===== config.mk =====
export PLATFORM = asap7
export DESIGN_NAME = agc_io_channel_file
export DESIGN_NICKNAME = d
export VERILOG_FILES = /design/src/rtl/agc_io_channel_file.sv
export SDC_FILE = /design/constraint.sdc
export NUM_CORES = 1
export LEC_CHECK = 0
export BUFFER_PORTS_ARGS = -buffer_cell BUFx2_ASAP7_75t_R
export CORE_MARGIN = 1
export CORE_UTILIZATION = 50
export CORNER = BC
export DETAILED_ROUTE_END_ITERATION = 8
export MAX_ROUTING_LAYER = M5
export PLACE_DENSITY = 0.72
export SLEW_MARGIN = 20
export SYNTH_ARGS = -nofsm -noshare
export SYNTH_HDL_FRONTEND = slang
export SYNTH_SLANG_ARGS = --single-unit

===== constraint.sdc =====
# times in ps, capacitances in fF
create_clock -name clock -period 690 [get_ports clock]
set_input_delay 34.5 -clock clock [delete_from_list [all_inputs] [get_ports clock]]
set_output_delay 34.5 -clock clock [all_outputs]
set_load 5 [all_outputs]

===== src/rtl/agc_io_channel_file.sv =====
// rtl/agc_io_channel_file.sv - latched input channels, handshaked output holding registers and status word for the AGC core
module agc_io_channel_file #(
  parameter int WIDTH = 15,
  parameter int N_IN  = 5,
  parameter int N_OUT = 4,
  parameter int SEL_W = 4
) (
  input  logic                   clock,
  input  logic                   reset,
  input  logic [N_IN*WIDTH-1:0]  in_data,
  input  logic [N_IN-1:0]        in_valid,
  input  logic [SEL_W-1:0]       sel_read,
  input  logic                   en_read,
  input  logic                   stall,
  output logic [WIDTH-1:0]       data_read,
  input  logic [SEL_W-1:0]       sel_write,
  input  logic [WIDTH-1:0]       data_write,
  input  logic                   en_write,
  output logic [N_OUT*WIDTH-1:0] out_data,
  output logic [N_OUT-1:0]       out_valid,
  input  logic [N_OUT-1:0]       out_ready,
  output logic                   irq
);

  localparam logic [SEL_W-1:0] STATUS_SEL = '1;
  localparam int STAT_USED = N_IN + 2 * N_OUT;

  // The select space must hold every channel plus the status word, and the status fields must fit a word.
  if (N_IN + N_OUT >= 2 ** SEL_W || STAT_USED > WIDTH) begin : g_param_check
    $error("agc_io_channel_file: select map or status word does not fit the chosen parameters");
  end

  logic [N_IN-1:0][WIDTH-1:0]  in_reg_q, in_reg_d;
  logic [N_IN-1:0]             fresh_q, fresh_d;
  logic [N_OUT-1:0][WIDTH-1:0] out_reg_q, out_reg_d;
  logic [N_OUT-1:0]            out_valid_q, out_valid_d;
  logic [N_OUT-1:0]            overflow_q, overflow_d;
  logic [WIDTH-1:0]            data_read_q, data_read_d;

  logic [WIDTH-1:0]            status_word;
  logic [WIDTH-1:0]            rd_word;
  logic                        rd_fire;

  // Status word assembled from the live flag registers; unused upper bits read 0.
  always_comb begin
    status_word = '0;
    status_word[STAT_USED-1:0] = {overflow_q, out_valid_q, fresh_q};
  end

  // Read mux over the select map; unmapped selects fall through to 0.
  always_comb begin
    rd_word = '0;
    for (int k = 0; k < N_IN; k++) begin
      if (sel_read == SEL_W'(k)) rd_word = in_reg_q[k];
    end
    for (int k = 0; k < N_OUT; k++) begin
      if (sel_read == SEL_W'(N_IN + k)) rd_word = out_reg_q[k];
    end
    if (sel_read == STATUS_SEL) rd_word = status_word;
  end

  // Input side: serial loads set fresh, a consuming core read clears it, and a load in the same cycle wins.
  always_comb begin
    rd_fire     = en_read & ~stall;
    data_read_d = rd_fire ? rd_word : data_read_q;
    for (int k = 0; k < N_IN; k++) begin
      in_reg_d[k] = in_valid[k] ? in_data[k*WIDTH +: WIDTH] : in_reg_q[k];
      fresh_d[k]  = in_valid[k] | (fresh_q[k] & ~(rd_fire && sel_read == SEL_W'(k)));
    end
  end

  // Output side: core writes fill the holding register, a completed handshake empties it,
  // and overwriting a still-pending word that is not leaving this cycle records an overflow.
  always_comb begin
    for (int k = 0; k < N_OUT; k++) begin
      logic wr_k;
      logic xfer_k;
      logic clr_k;
      wr_k   = en_write && sel_write == SEL_W'(N_IN + k);
      xfer_k = out_valid_q[k] & out_ready[k];
      clr_k  = en_write && sel_write == STATUS_SEL && data_write[N_IN + N_OUT + k];
      out_reg_d[k]   = wr_k ? data_write : out_reg_q[k];
      out_valid_d[k] = wr_k | (out_valid_q[k] & ~xfer_k);
      overflow_d[k]  = (overflow_q[k] & ~clr_k) | (wr_k & out_valid_q[k] & ~xfer_k);
    end
  end

  // State registers; reset clears everything immediately, including pending output handshakes.
  always_ff @(posedge clock or posedge reset) begin
    if (reset) begin
      in_reg_q    <= '0;
      fresh_q     <= '0;
      out_reg_q   <= '0;
      out_valid_q <= '0;
      overflow_q  <= '0;
      data_read_q <= '0;
    end else begin
      in_reg_q    <= in_reg_d;
      fresh_q     <= fresh_d;
      out_reg_q   <= out_reg_d;
      out_valid_q <= out_valid_d;
      overflow_q  <= overflow_d;
      data_read_q <= data_read_d;
    end
  end

  assign data_read = data_read_q;
  assign out_data  = out_reg_q;
  assign out_valid = out_valid_q;
  assign irq       = |fresh_q;

endmodule


==> results of run 1 <==
[metal layers]
metal  share of wire, %  global-route usage, %  wire length (um)
M2                   36                  29.89              1137
M3                   50                  25.31              1585
M4                   11                  2.925               344
M5                  4.1                  3.506               131
M6                    0                      -                 0
M7                    0                      -                 0
[cell families after synthesis]
kind of cell           share of synthesized area [%]
AO/OA/AOI/OAI                                  24.20
buffers and inverters                          6.947
flip-flops                                     50.85
other                                        0.03600
AND/OR/NAND/NOR                                17.96
[sequential cells by signal, indices dropped and copies added (netlist names)]
register / cells
in_reg_q: 75
fresh_q: 5
overflow_q: 4
out_valid: 4
data_read: 15
out_data: 60
[power by group through the flow]
stage,sequential [mW],combinational [mW],clock (mW)
6_report,0.435,0.312,0.317
5_1_grt,0.437,0.324,0.327
4_1_cts,0.433,0.311,0.318
3_5_place_dp,0.440,0.285,0
3_3_place_gp,0.440,0.283,0
2_1_floorplan,0.431,0.216,0
[placed cells by master (no fill, tap or decap), types with 11 or more instances in the layout]
cell / n
OR3x1: 24
INVx1: 99
BUFx10: 16
BUFx2: 390
AO21x1: 19
OA21x2: 142
TIEHIx1: 163
NAND2x1: 152
OA22x2: 31
OR4x1: 19
AND2x2: 11
OA211x2: 18
DFFASRHQNx1: 163
OR2x2: 17
[final timing paths]
path,startpoint,end,slack (ps),cells past startpoint
worst max-delay path,fresh_q[0]$_DFF_PP0_,irq,481,3
worst min-delay path,reset,in_reg_q[61]$_DFFE_PP0P_,-15,2
worst max register to register,in_reg_q[58]$_DFFE_PP0P_,data_read[13]$_DFFE_PP0P_,519,5
worst min register to register,data_read[6]$_DFFE_PP0P_,data_read[6]$_DFFE_PP0P_,40,1
max in group asynchronous,reset,out_data[49]$_DFFE_PP0P_,560,3
min in group clock,out_ready[3],out_valid[3]$_DFF_PP0_,0.5,4
[metrics by stage]
step                setup slack, ps  hold WS [ps]  power, mW  std cells
global placement              446.7         38.46     0.7230       1231
detailed placement            445.0         38.72     0.7247       1231
finish                        480.8        -15.09      1.064       1461
CTS                           481.9       0.06439      1.062       1455
floorplan                     349.3         30.16     0.6470        976
global route                  476.6       0.03588      1.087       1461
[final cells by class]
| cell class | count | area [um^2] | share of cell area [%] |
|---|---|---|---|
| clock buffer | 21 | 4.068 | 2.516 |
| clock inverter | 10 | 1.094 | 0.6763 |
| inverter | 101 | 4.461 | 2.759 |
| multi-input combinational | 498 | 51.23 | 31.69 |
| sequential | 163 | 61.79 | 38.22 |
| tap | 114 | 3.324 | 2.056 |
| tie | 163 | 7.130 | 4.410 |
| timing repair buffer | 391 | 28.58 | 17.68 |
==> results.md, run 1 <==
- Diode count: 0
- Max_cap viols: 0
- Iteration-0 DRC Markers: roughly 250
- Sequential share of power: 40.9%
- Critical Path Start Type: flip-flop
- Post-CTS Setup Inserts: 0
- Switching Fraction: 34.14%
- Slowest Stage Delay on Critical Path: just under 50 ps
- CP Cell Sequence: AND5x1, INVx1, BUFx2
- Critical path class: flip-flop to output port
- Cell count after synthesis: ~800
- Share of the synthesized area in the top cell type: between 50% and 60%
- RSZ-0062 raised after global routing: false
- Critical path's slowest cell: DFFASRHQNx1
- Clk pin slew, worst setup/hold paths: between 10 and 15 ps
- Clock Skew: slightly below 5 ps
- Synth area leaders: DFFASRHQNx1 51%, OA21x2 12%, NAND2x1 11%
- Fillers: 1211
- Synth Flop Type: DFFASRHQNx1
- Worst Path Max Fanout: 3
- Setup TNS: 0 ps
- Routability Congestion: 0.6466
- CTS Buffer Depth: 2
- Gr ovfl total: 0
- DR vias: 9922
- Tmin final: 209.2 ps
- Total Wirelength: 3198 um
- CP delay by family, top: flip-flops
- Post-route cell area: 161.7 um^2
- Synthesized cell area: 121.5 um^2
- FF+latch count, synth: about 160
- 1st-pass router iterations: 4
- Avg Synthesized Cell Area: 0.1493 um^2
- Crit end category: output port
- Core Area: ~240 um^2
- Via-to-Cell Ratio: 6.791
- CTS buffer count: 17
- Seq/Total Area, Yosys: 50.85%
- Switching power: about 360 uW
- Maximum vdd drop: 2878 uV
- Power density cells: around 6600 mW/mm^2
- Die height: 17.59 um
- P_int: 700.4 uW
- Share of cells above drive strength 1: 48.18%
- Failing checks: negative hold slack
- DRC errors left: 0
- CTS Hold Bufs: 193
- Area grow syn2layout: 33.06%
- Vias in the first global route: between 9000 and 10000
- GRT Util Overall: 16.35%
- Final core utilization: 67.55%
- Largest net degree at the start of global routing: slightly below 90
- Outcome: finished with violations
- Post-DRT Antenna Nets: 0
- Worst skew pair latency: around 64 ps
- Die area: 309.4 um^2
- Peak Freq: 4781 MHz
- IO Pins: 192
- Final-report setup violation count: 0
- Sinks on Clock Net: 163
- Die W: 17.59 um
- Avg WL per Cell: approximately 2.2 um
- Ys Warns: 1
- Commonest cells post-synth: 163 x DFFASRHQNx1, 152 x NAND2x1, 142 x OA21x2
- Hold WC Path Type: primary input to async pin
- Worst Path Buf+Inv: 2
- Clk pwr share: 29.8%
- PostCTS Resize Cnt: 0
- Required time worst endpoint: 656 ps
- Combinational power share: 29.4%
- Hold Vio Cnt, Final: 4
- Part of the cycle the worst path needs: 30.31%
- Async S/R FF share, synth: 100.0%
- Clock Tree Root: BUFx4
- Slew Limit Headroom: 22.14%
- Worst path arrival time: 175 ps
- Input/output buffers: ~190
- Hpwl dp: 2295 um
- Final slew viol count: 0
- First-pass GRT wire length: 4836 um
- Hold WS: -15.09 ps
- # rows: 57
- Final nets: 1447
- Pleak: 82.06 nW
- Synth area leader: DFFASRHQNx1
- Starting Density: 50.77%
- CTS HTree Levels: 4
- CTS tree: built
- DP Area: 142.0 um^2
- Most common cell in the synthesized netlist: DFFASRHQNx1
- Worst-margin pin slew: 249.2 ps
- Distinct cells, synth: 32
Power figures use the tool's default switching activity.
==> inputs of run 2 (changes only) <==
==> constraint.sdc (replaced) <==
# times in ps, capacitances in fF
create_clock -name clock -period 207 [get_ports clock]
set_input_delay 10.35 -clock clock [delete_from_list [all_inputs] [get_ports clock]]
set_output_delay 10.35 -clock clock [all_outputs]
set_load 5 [all_outputs]
==> results.md, run 2 (same netlist as run 1, synthesis figures left out) <==
- Final nets: 1686
- Post-DRT Antenna Nets: 0
- Failing checks: negative hold slack
- Critical path class: flip-flop to output port
- Part of the cycle the worst path needs: 90.19%
- IO Pins: 192
- CTS buffer count: 17
- Post-Layout Cell Count: 1700
- Hpwl dp: 2438 um
- Setup TNS: 0 ps
- Die height: 17.59 um
- Fillers: about 1100
- Worst-margin pin slew: 144.5 ps
- Share of cells above drive strength 1: a little under three fifths
- CTS HTree Levels: 4
- Hold Vio Cnt, Final: 3
- Vias in the first global route: 9768
- Dpl cells: 1258
- CTS Buffer Depth: 2
- Most frequent cells in the layout: 605 x BUFx2, 163 x DFFASRHQNx1, 163 x TIEHIx1
- First-pass GRT wire length: 5214 um
- Peak Freq: 5356 MHz
- CTS tree: built
- Power density cells: between 20000 and 25000 mW/mm^2
- Pwr Total: approximately 3.7 mW
- Clk pin slew, worst setup/hold paths: ~13 ps
- Input/output buffers: 191
- DRC errors left: 0
- Worst skew pair latency: 65 ps
- Core Area: 239.3 um^2
- Max FFs per register: 75
- Die W: around 18 um
- R2R Setup Slk: 38 ps
- Post-route cell area: around 180 um^2
- Outcome: finished with violations
- Maximum vdd drop: about 7500 uV
- Iteration-0 DRC Markers: 253
- Critical path's slowest cell: DFFASRHQNx1
- Clock Skew: 5.316 ps
- Critical Path Start Type: flip-flop
- Most common cell after layout, fill and taps aside: BUFx2
- Routability Congestion: 0.6547
- Diode count: 0
- Clock Tree Root: BUFx4
- DP Area: 144.5 um^2
- Avg WL per Cell: 2.214 um
- Hold WS: -0.5408 ps
- Place WS: 10.89 ps
- GRT Util Overall: 17.66%
- Worst Path Max Fanout: 3
- Sinks on Clock Net: 163
- Crit end category: output port
- Final WS setup: 20.31 ps
- Gr ovfl total: 0
- Slowest Stage Delay on Critical Path: just over 50 ps
- Max_cap viols: 0
- 1st-pass router iterations: 4
- CP delay by family, top: flip-flops
- Reg2reg path depth: 5
- # rows: 57
- Worst Path Buf+Inv: 2
- RSZ-0062 raised after global routing: false
- Hold WC Path Type: primary input to flip-flop
- Largest net degree at the start of global routing: 37
- Pleak: 94.92 nW
- CP Cell Sequence: AND5x1, INVx1, BUFx2
- Final-report setup violation count: 0
- Tmin final: 186.7 ps
- Post-CTS Setup Inserts: 0
- Critical path depth: 3
- Starting Density: between 50% and 60%
- Via-to-Cell Ratio: 6.779
- Total Wirelength: 3764 um
- Required time worst endpoint: 197 ps
- Biggest register: in_reg_q
- Worst path arrival time: 176 ps
- Die area: 309.4 um^2
- Hold Crit Depth: 5
- Slew Limit Headroom: a little over half
- Final core utilization: 74.99%
- Final slew viol count: 0
- DR vias: 11524
- Area grow syn2layout: 47.71%
==> run 2: changes by cell type in the layout (fill, tap and decap cells not counted), sizes merged <==
cell,before,now
BUF,412,655
INV,110,107
CKINVDC,1,0
==> run 2: final timing paths <==
kind / start / to
max: fresh_q[4]$_DFF_PP0_ / irq
min: data_write[14] / out_data[59]$_DFFE_PP0P_
max reg2reg: in_reg_q[58]$_DFFE_PP0P_ / data_read[13]$_DFFE_PP0P_
min reg2reg: data_read[6]$_DFFE_PP0P_ / data_read[6]$_DFFE_PP0P_
max in group asynchronous: reset / out_data[6]$_DFFE_PP0P_
min in group asynchronous: reset / out_data[12]$_DFFE_PP0P_
==> run 2: tightest hold or removal path, stage by stage <==
cell and delay (ps):
BUFx2 10, BUFx2 12, BUFx2 12, BUFx2 15, OA21x2 17
==> run 2: layout make-up <==
cell class | count | area [um^2] | area share (%)
tie | 163 | 7.130 | 3.972
tap | 114 | 3.324 | 1.852
timing repair buffer | 630 | 46.51 | 25.91
inverter | 101 | 4.461 | 2.486
clock inverter | 6 | 0.5103 | 0.2843
multi-input combinational | 498 | 51.23 | 28.55
clock buffer | 25 | 4.520 | 2.518
sequential | 163 | 61.79 | 34.43
==> run 2: repair_timing <==
action	4_1_cts	5_1_grt
hold endpoints to repair	191	152
hold buffers	260	151
gates resized for setup	0	0
==> run 2: power breakdown <==
part	total (mW)	leakage (nW)	switching, mW	internal, mW
clock network	1.07	4.55	0.461	0.610
registers	1.45	20.0	0.191	1.26
logic	1.18	70.3	0.589	0.594
==> run 2: per-layer routing <==
layer	wire [um]	global-route usage [%]	vias up
M6	0	-	0
M2	1199	31.33	6190
M7	0	-	-
M1	-	-	4102
M3	1972	28.29	1075
M5	158	3.718	0
M4	434	2.925	157
==> inputs of run 3 (changes only) <==
--- a/config.mk
+++ b/config.mk
@@ -12,6 +12,7 @@
 export DETAILED_ROUTE_END_ITERATION = 8
 export MAX_ROUTING_LAYER = M5
 export PLACE_DENSITY = 0.72
+export SETUP_SLACK_MARGIN = 30.0
 export SLEW_MARGIN = 20
 export SYNTH_ARGS = -nofsm -noshare
 export SYNTH_HDL_FRONTEND = slang
==> results.md, run 3 (same netlist as run 1, synthesis figures left out) <==
- Post-DRT Antenna Nets: 0
- Hpwl dp: 2438 um
- Gr ovfl total: 0
- Slowest Stage Delay on Critical Path: 50 ps
- R2R Setup Slk: 39 ps
- Pwr Total: 3.708 mW
- Critical path's slowest cell: DFFASRHQNx1
- Worst-margin pin slew: 139.8 ps
- Part of the cycle the worst path needs: 87.28%
- Die W: 17.59 um
- Core Area: roughly 240 um^2
- Worst skew pair latency: 64 ps
- Most common cell after layout, fill and taps aside: BUFx2
- Clock Skew: 5.016 ps
- Slew Limit Headroom: 56.32%
- Iteration-0 DRC Markers: around 220
- Maximum vdd drop: 7469 uV
- Area grow syn2layout: 48.01%
- Max FFs per register: 75
- Final WS setup: 26.32 ps
- Critical Path Start Type: flip-flop
- First-pass GRT wire length: 5229 um
- DR vias: 11583
- Die area: 309.4 um^2
- CTS HTree Levels: 4
- Starting Density: 50.77%
- Required time worst endpoint: ~200 ps
- Crit Reg-Reg Endpoint: data_read[13]$_DFFE_PP0P_
- Power density cells: 20620 mW/mm^2
- Sinks on Clock Net: 163
- Die height: 17.59 um
- Via-to-Cell Ratio: 6.798
- CTS tree: built
- Most frequent cells in the layout: 604 x BUFx2, 163 x DFFASRHQNx1, 163 x TIEHIx1
- 1st-pass router iterations: 4
- Setup TNS: 0 ps
- Hold Vio Cnt, Final: 0
- GRT Util Overall: 17.76%
- Outcome: finished clean
- Max_cap viols: 0
- Final-report setup violation count: 0
- Clk pin slew, worst setup/hold paths: 13 ps
- Pleak: 95.37 nW
- Reg2reg path depth: 5
- Worst setup path startpoint: fresh_q[4]$_DFF_PP0_
- IO Pins: roughly 190
- Hold WC Path Type: primary input to flip-flop
- Place WS: 10.89 ps
- R2r startpoint: in_reg_q[58]$_DFFE_PP0P_
- Critical path class: flip-flop to output port
- Final core utilization: 75.14%
- Hold Crit Depth: 5
- Peak Freq: 5535 MHz
- Vias in the first global route: 9757
- Routability Congestion: 0.6547
- Avg WL per Cell: ~2.2 um
- Worst Setup EP: irq
- CTS Buffer Depth: 2
- Largest net degree at the start of global routing: 37
- CTS buffer count: 17
- Diode count: 0
- Crit end category: output port
- Worst Path Max Fanout: 2
- Worst path arrival time: 170 ps
- Biggest register: in_reg_q
- Input/output buffers: about 190
- RSZ-0062 raised after global routing: true
- DRC errors left: 0
- CP Cell Sequence: AND5x1, INVx1, BUFx3
- Tmin final: between 150 and 200 ps
- Clock Tree Root: BUFx4
- Share of cells above drive strength 1: 56.10%
- Final nets: 1690
- Total Wirelength: 3786 um
- Final slew viol count: 0
- # rows: between 50 and 60
## run 3: cell count changes in the layout (fill, tap and decap cells not counted), sizes merged
| cell | change |
|---|---|
| BUF | +4 |
## run 3: final cells by class
class | count | area, um^2
clock buffer | 25 | 4.520
clock inverter | 6 | 0.5103
fill | 1088 | 59.50
inverter | 101 | 4.461
multi-input combinational | 498 | 51.23
sequential | 163 | 61.79
tap | 114 | 3.324
tie | 163 | 7.130
timing repair buffer | 634 | 46.87
## run 3: power breakdown
part	internal [mW]	switching, mW	total, mW	leakage, nW
Combinational	0.595	0.588	1.18	70.8
Sequential	1.26	0.190	1.45	20.0
Clock	0.609	0.462	1.07	4.55
Total	2.47	1.24	3.71	95.4
## run 3: layer usage
layer  vias up  global-route usage [%]  routed length [um]
M7           -                       -                   0
M6           0                       -                   0
M1        4110                       -                   -
M2        6276                   31.61                1209
M3        1037                   28.50                1983
M4         160                   2.900                 435
M5           0                   3.638                 157
## run 3: critical path, delay by kind of cell, from the launching register on
kind | cells | cell delay (ps)
and+or+nand+nor | 1 | 33
buffers and inverters | 2 | 24
DFF | 1 | 50
## run 3: worst min-delay path by stage
stage	startpoint	endpoint	slack [ps]
5_1_grt	data_write[6]	out_data[51]$_DFFE_PP0P_	-0.3
3_5_place_dp	out_ready[2]	out_valid[2]$_DFF_PP0_	20
3_3_place_gp	out_ready[0]	out_valid[0]$_DFF_PP0_	19
4_1_cts	data_write[6]	out_data[36]$_DFFE_PP0P_	-36
6_report	data_write[14]	out_data[59]$_DFFE_PP0P_	0.3
2_1_floorplan	out_ready[0]	out_valid[0]$_DFF_PP0_	6
## run 3: repair_timing
| action | 4_1_cts | 5_1_grt |
|---|---|---|
| resized for setup | 1 | 0 |
| hold buffers | 260 | 151 |
| setup endpoints to repair | 1 | 1 |
| hold endpoints to repair | 191 | 152 |
| gates cloned | 0 | 0 |
| setup buffers | 3 | 1 |
## run 3: stage by stage
step	hold WS (ps)	std cells	instance area [um^2]
floorplan	6.013	976	128.6
global placement	19.22	1258	144.5
detailed placement	19.94	1258	144.5
CTS	-35.92	1552	168.7
global route	-0.3125	1704	179.8
finish	0.3032	1704	179.8
